**src/rtl/text_line_fetch8x8.sv**
```systemverilog
// Prefetches one text row per scanline into a ping-pong line buffer; fetch issues one cell per cycle
// and lands in the fill buffer 3 cycles later. The display path is 2 cycles and has no backpressure.
module text_line_fetch8x8 #(
  parameter int COLS       = 80,
  parameter int ROWS       = 60,
  parameter int ADDR_WIDTH = 13,
  parameter int DATA_WIDTH = 16
) (
  input  logic                  clk,
  input  logic                  rst_n,
  input  logic                  line_start,
  input  logic [8:0]            line_y,
  input  logic [9:0]            pixel_x,
  input  logic                  de,
  output logic [ADDR_WIDTH-1:0] ta_addr,
  output logic                  ta_rd,
  input  logic [DATA_WIDTH-1:0] ta_data,
  output logic [10:0]           font_addr,
  input  logic [7:0]            font_data,
  output logic [3:0]            pixel_color,
  output logic                  pixel_valid,
  output logic                  busy,
  output logic                  overrun
);

  localparam int CW = $clog2(COLS);

  typedef enum logic [1:0] {IDLE, FETCH, DRAIN} state_t;

  state_t                state_q, state_d;
  logic [CW-1:0]         col_q;
  logic                  drain_q;
  logic [ADDR_WIDTH-1:0] base_q, base_n;
  logic [2:0]            ly_q;
  logic                  sel_q;
  logic                  in_range;

  assign in_range = 32'(line_y) < ROWS * 8;
  assign base_n   = ADDR_WIDTH'(line_y[8:3]) * ADDR_WIDTH'(COLS);

  always_comb begin
    state_d = state_q;
    busy    = (state_q != IDLE);
    ta_rd   = (state_q == FETCH);
    ta_addr = '0;
    if (ta_rd) ta_addr = base_q + ADDR_WIDTH'(col_q);
    if (line_start) begin
      state_d = in_range ? FETCH : IDLE;
    end else begin
      case (state_q)
        FETCH:   if (col_q == CW'(COLS - 1)) state_d = DRAIN;
        DRAIN:   if (drain_q) state_d = IDLE;
        default: ;
      endcase
    end
  end

  always_ff @(posedge clk or negedge rst_n) begin
    if (!rst_n) begin
      state_q <= IDLE;
      col_q   <= '0;
      drain_q <= 1'b0;
      base_q  <= '0;
      ly_q    <= '0;
      sel_q   <= 1'b0;
      overrun <= 1'b0;
    end else begin
      state_q <= state_d;
      if (line_start) begin
        sel_q   <= ~sel_q;
        col_q   <= '0;
        drain_q <= 1'b0;
        if (busy) overrun <= 1'b1;
        if (in_range) begin
          base_q <= base_n;
          ly_q   <= line_y[2:0];
        end
      end else if (state_q == FETCH) begin
        col_q <= col_q + 1'b1;
      end else if (state_q == DRAIN) begin
        drain_q <= 1'b1;
      end
    end
  end

  // Fetch pipeline; a line_start kills every in-flight cell of the old row.
  logic          s1_vld, s2_vld;
  logic [CW-1:0] s1_col, s2_col;
  logic [3:0]    s2_fg, s2_bg;
  logic          wr_en;

  assign font_addr = s1_vld ? {ta_data[7:0], ly_q} : 11'd0;
  assign wr_en     = s2_vld & ~line_start;

  always_ff @(posedge clk or negedge rst_n) begin
    if (!rst_n) begin
      s1_vld <= 1'b0;
      s2_vld <= 1'b0;
      s1_col <= '0;
      s2_col <= '0;
      s2_fg  <= '0;
      s2_bg  <= '0;
    end else begin
      s1_vld <= ta_rd & ~line_start;
      s1_col <= col_q;
      s2_vld <= s1_vld & ~line_start;
      s2_col <= s1_col;
      s2_fg  <= ta_data[11:8];
      s2_bg  <= ta_data[15:12];
    end
  end

  // Entry layout {fg, bg, bits}; sel_q picks the display buffer, the other one fills.
  logic [15:0]   buf0 [COLS];
  logic [15:0]   buf1 [COLS];
  logic [15:0]   rd_dat;
  logic [CW-1:0] rd_idx;
  logic          col_ok;

  assign col_ok = 32'(pixel_x[9:3]) < COLS;
  assign rd_idx = col_ok ? CW'(pixel_x[9:3]) : '0;

  always_ff @(posedge clk) begin
    if (wr_en && sel_q)  buf0[s2_col] <= {s2_fg, s2_bg, font_data};
    if (wr_en && !sel_q) buf1[s2_col] <= {s2_fg, s2_bg, font_data};
    rd_dat <= sel_q ? buf1[rd_idx] : buf0[rd_idx];
  end

  logic       de_q, ok_q;
  logic [2:0] px_q;

  always_ff @(posedge clk or negedge rst_n) begin
    if (!rst_n) begin
      de_q        <= 1'b0;
      ok_q        <= 1'b0;
      px_q        <= '0;
      pixel_valid <= 1'b0;
      pixel_color <= '0;
    end else begin
      de_q        <= de;
      ok_q        <= col_ok;
      px_q        <= pixel_x[2:0];
      pixel_valid <= de_q;
      // ~px_q == 7 - px_q: bit 7 is the leftmost pixel.
      if (de_q && ok_q) pixel_color <= rd_dat[~px_q] ? rd_dat[15:12] : rd_dat[11:8];
      else              pixel_color <= 4'h0;
    end
  end

endmodule

```
**config.mk**
```make
export PLATFORM = ihp-sg13g2
export DESIGN_NAME = text_line_fetch8x8
export DESIGN_NICKNAME = d
export VERILOG_FILES = /design/src/rtl/text_line_fetch8x8.sv
export SDC_FILE = /design/constraint.sdc
export NUM_CORES = 2
export LEC_CHECK = 0
export BUFFER_PORTS_ARGS = -buffer_cell sg13g2_buf_4
export CAP_MARGIN = 20
export CORE_AREA = 20 20 666 669
export CTS_BUF_LIST = sg13g2_buf_16
export DETAILED_ROUTE_END_ITERATION = 7
export DIE_AREA = 0 0 686 689
export MAX_ROUTING_LAYER = Metal4
export PLACE_DENSITY = 0.74
export SYNTH_ARGS = -nofsm -noshare
export SYNTH_HDL_FRONTEND = slang
export SYNTH_SLANG_ARGS = --single-unit
```
**constraint.sdc**
```tcl
create_clock -name clk -period 1.77 [get_ports clk]
set_input_delay 0.177 -clock clk [delete_from_list [all_inputs] [get_ports clk]]
set_output_delay 0.177 -clock clk [all_outputs]
set_load 0.01 [all_outputs]
```
## Yosys cells after proc, flatten, opt, wreduce, memory -nomap -nowiden

Memories as Yosys holds them, arrays and structs flattened.
Index checks and enable logic that the tools add are counted.

- RAM bits: 2560
- Output and inout port bits: 32
- Logic and storage cells: 73
- Register bits: 74
- Input bits: 47
- Memories: 2

Memory list:

| memory | depth | width | rd ports | clocked after Yosys merged registers in | write ports | line | RTL |
|---|---|---|---|---|---|---|---|
| buf0 | 80 | 16 | 1 | 0 | 1 | 114 | `logic [15:0] buf0 [COLS];` |
| buf1 | 80 | 16 | 1 | 0 | 1 | 115 | `logic [15:0] buf1 [COLS];` |

- $mul: 1
- $lt $le $gt $ge: 3
- Bitwise operators: 6
- Equality and inequality tests: 6
- Muxes and demuxes: 22
- Reduce and logical (&&, ||, !) cells: 12
- Add/subtract/negate cells: 2

Operators with widths:

| cell | number |
|---|---|
| 2-to-1 mux 7 bit | 3 |
| 2-to-1 mux 16 bit | 1 |
| adder 13 x 7 -> 13 bit | 1 |
| 2-to-1 mux 13 bit | 1 |
| 2-to-1 mux 11 bit | 1 |
| < comparator 9 bit, second input constant | 1 |
| multiplier 6 x 3 -> 9 bit, second input constant | 1 |
| 2-to-1 mux 1 bit | 9 |
| 2-to-1 mux 4 bit | 2 |
| adder 7 x 1 -> 7 bit, second input constant | 1 |
| equality test 7 bit, second input constant | 1 |
| < comparator 7 bit, second input constant | 1 |
| 2-to-1 mux 2 bit | 3 |
| AND reduction 2 bit | 3 |
| nonzero test 2 bit | 3 |
| < comparator 3 x 5 -> 1 bit, second input constant | 1 |
| one-hot mux 2 bit (2 select lines) | 1 |
| AND 1 bit | 3 |
| binary-select mux 1 bit (select 3 bit) | 1 |
| logical AND 1 bit | 3 |
| != test 3 x 2 -> 1 bit, second input constant | 1 |
| != test 3 bit, second input constant | 1 |
| inverter 3 bit | 1 |
| AND reduction 3 bit | 1 |
| 6 further kinds | 7 |

## Logic depth before layout (Yosys ltp)

- Word-level depth: 5
- Gate-level depth with buffers: 18
- Gate-level depth less buffers: 10

## Worst setup path before layout

OpenSTA, ideal clock, no wires.

- Kind: in2reg
- Start: in pixel_x[7]
- End: reg rd_dat[15]
- Library setup time: 0.124 ns
- Required time: 1.646 ns
- Slack: -0.014 ns
- Arrival time: 1.660 ns
- Cell stages on the path: 16
- Path buffers: 7
- Cells stage by stage: buf_8 > or2_2 > buf_8 > and2_2 > buf_8 > inv_8 > buf_16 > and2_1 > buf_8 > buf_8 > buf_8 > a21oi_1 > a221oi_1 > a221oi_1 > or4_1 > or4_1

- Longest elaborated chain between the ends: 4
- Elaborated cells on any way between the ends: 5
- Classes of those cells: order compare: 1; mux: 2; memory: 2

Ends and longest elaborated chain:

| element | line | RTL |
|---|---|---|
| start: declaration | 13 | `input logic [9:0] pixel_x,` |
| < comparator 7 bit | 120 | `assign col_ok = 32'(pixel_x[9:3]) < COLS;` |
| 2-to-1 mux 7 bit (*) | 121 | `assign rd_idx = col_ok ? CW'(pixel_x[9:3]) : '0;` |
| memory (80 x 16 bit), on equally long branches | - |  |
| 2-to-1 mux 16 bit (*) | 126 | `rd_dat <= sel_q ? buf1[rd_idx] : buf0[rd_idx];` |
| end signal: assignment | 126 |  |
| end: declaration | 116 | `logic [15:0] rd_dat;` |

Mark *: on every way between the ends. The rest lies on a longest branch, timed or not.
A chain may end at the register's enable or synchronous reset.

## Worst setup path in the final report

- Start: in pixel_x[8]
- End: reg rd_dat[13]

Same word-level chain as after synthesis.

==> results.sh <==
export IMPL_gr_total_overflow=0
export IMPL_clk_latency_ns=0.49
export IMPL_track_usage_pct=22.5
export IMPL_drt_iter0_markers=8006
export IMPL_stdcell_area_um2=295000
export IMPL_startpoint_type="input pin"
export IMPL_globalRoutemetal3Util_pct=26.3
export IMPL_fin_ws_ns=-0.383
export IMPL_use_metal2_pct=39.3
export IMPL_place_area_um2=270000
export IMPL_io_buffers=78
export IMPL_grt_antenna_before_repair=12
export IMPL_first_pass_iters=5
export IMPL_fin_skew_ns=0.0190
export IMPL_critPathKind="input pin to register"
export IMPL_hold_viol_final=0
export IMPL_p_per_area_nw_per_um2=506
export IMPL_layout_commonest_cell="mux2_1"
export IMPL_dieArea_um2=473000
export IMPL_nets=15000
export IMPL_busiest_layer="Metal2"
export IMPL_clock_sinks=2634
export IMPL_layout_worst_path_cycle_share_pct=122
export IMPL_violations="fanout limit, setup timing"
export IMPL_status="finished, violations left"
export IMPL_drv_fanout=3
export IMPL_cp_required_ns=2.12
export IMPL_wl_um=623000
export IMPL_clock_tree_root_cell="buf_16"
export IMPL_dp_hpwl_um=484000
export IMPL_synth_area_top_cells="dfrbpq_1 (55%), mux2_1 (23%), o21ai_1 (2.6%)"
export IMPL_fp_dieH_um=689
export IMPL_slew_violations=0
export IMPL_fmax_mhz=465
export IMPL_grt_setup_unrepaired="yes"
export IMPL_syn_area_um2=233000
export IMPL_setup_viol=20
export IMPL_cts_path_max_buffers=4
export IMPL_synth_seq_cells=2634
export IMPL_drv_cap=0
export IMPL_end_kind="register"
export IMPL_finish_utilization_pct=71.0
export IMPL_htree_levels=6
export IMPL_core_um2=415000
export IMPL_tritoncts="done"
export IMPL_syn_to_final_growth_pct=26.6
export IMPL_fillers=16700
export IMPL_finalSetupTns_ns=-4.33
export IMPL_critPathMaxFanout=8
export IMPL_maxSlewHeadroom_pct=72.3
export IMPL_most_common_layout_cells="mux2_1 (2963), dfrbpq_1 (2629), tiehi (2576)"
export IMPL_ant_nets=0
export IMPL_place_ws_ns=-1.12
export IMPL_vias_per_cell=6.56
export IMPL_gr_usage_metal4_pct=0.975
export IMPL_power_leakage_nw=10000
export IMPL_grt_pass1_vias=99200
export IMPL_grt_start_max_net_pins=17
export IMPL_synthCells=10300
export IMPL_syn_area_per_cell_um2=22.5
export IMPL_synth_largest_area_cell="dfrbpq_1"
export IMPL_ios=79
export IMPL_yosys_warnings=1
export IMPL_tapCellCount=0
export IMPL_start_util_pct=56.1
export IMPL_yosysTopAreaCellShare_pct=55.5
export IMPL_path_clk_slew_ns=0.02
export IMPL_drc=0
export IMPL_via_count=98300
export IMPL_tightestPinTransition_ns=0.695
export IMPL_yosys_cell_types_count=41
export IMPL_gp_congestion=0.703
export IMPL_period_needed_ns=2.15
export IMPL_fp_dieW_um=686
export IMPL_cts_buffers=411
export IMPL_synth_main_ff_cell="dfrbpq_1"
export IMPL_cp_arrival_ns=2.51
export IMPL_row_count=170
export IMPL_wl_per_cell_um=41.6
export IMPL_grt_pass1_wl_um=879000
export IMPL_ir_drop_mv=21.9
export IMPL_drive_gt1_share_pct=14.5
export IMPL_whs_ns=0.192
export IMPL_synth_seq_area_share_pct=55.5
export IMPL_hold_path_class="register to register"
[timing repair]
action | CTS | global route
endpoints found under the hold margin | 100 | 0
setup buffers | 52 | 64
pin swaps | 86 | 115
resized for setup | 193 | 198
hold buffers | 49 | 0
setup endpoints to repair | 420 | 282
gates cloned | 0 | 0
[sequential cells by signal, summed over array words and instances (netlist names), 7 cells and up]
signal	flops
buf0	1280
buf1	1280
rd_dat	16
base_q	9
col_q	7
s1_col	7
s2_col	7
[kinds of logic (layout without fill, tap and decap cells)]
logic type	Yosys count	after routing	share of synthesized area, %
AND/OR/NAND/NOR	1676	1676	6.20
AO/OA/AOI/OAI	1554	1554	6.89
multiplexers	3072	3072	24.9
buffers and inverters	1369	3434	6.42
other	1	2588	0.00312
flip-flops	2634	2634	55.5
XOR/XNOR	23	23	0.143
[synth_stat cells, drive strengths merged (50+ instances only)]
| library cell | n |
|---|---|
| a21oi | 392 |
| a221oi | 262 |
| a22oi | 188 |
| and2 | 145 |
| buf | 1200 |
| dfrbpq | 2634 |
| inv | 169 |
| mux2 | 2964 |
| mux4 | 108 |
| nand2 | 561 |
| nand2b | 260 |
| nand3 | 201 |
| nand3b | 52 |
| nand4 | 50 |
| nor2 | 213 |
| nor3 | 57 |
| o21ai | 670 |
[path summary, 6_finish.rpt]
kind	start	to	slack (ns)	cells after the start
max	pixel_x[8]	rd_dat[13]	-0.38	14
min	s1_col[3]	s2_col[3]	0.19	0
max reg2reg	sel_q	rd_dat[13]	-0.22	12
min reg2reg	s1_col[3]	s2_col[3]	0.19	0
max in group asynchronous	rst_n	pixel_valid	0.88	4
min in group asynchronous	rst_n	s1_col[2]	0.34	2
[layer usage]
layer | wire length [µm] | vias to the layer above
Metal1 | - | 45700
Metal2 | 300000 | 47900
Metal3 | 278000 | 4743
Metal4 | 45400 | 0
Metal5 | 0 | -
[critical path, cell delays in order]
cell	delay, ns
buf_16	0.06
or2_2	0.20
and2_2	0.16
inv_8	0.06
buf_8	0.08
and2_1	0.15
buf_8	0.14
buf_4	0.19
buf_4	0.18
a221oi_1	0.11
o21ai_1	0.18
a22oi_1	0.37
or4_1	0.32
nor3_2	0.10
[layout make-up]
class                   instances  area, µm²  area share [%]
repair buffers               2822      36700            12.5
diodes                         12       65.3          0.0222
clock inverters                 1       5.44         0.00185
tie cells                    2576      18700            6.35
flip-flops and latches       2634     129000            43.8
multi-input cells            6325      89100            30.3
inverters                     169        949           0.322
clock buffers                 442      20000            6.80
[power breakdown]
group          total [W]  switching [W]  internal, W
clock network     0.0551         0.0188       0.0363
logic             0.0112        0.00665      0.00450
registers         0.0828       0.000511       0.0823
[metrics by stage]
stage	std cells	total power [W]
final	15000	0.149
after global routing	15000	0.151
after CTS	14900	0.148
after detailed placement	14400	0.0935
after global placement	14400	0.0933
after floorplan	12900	0.0884
Note: power is estimated with default switching activity, not from simulation.
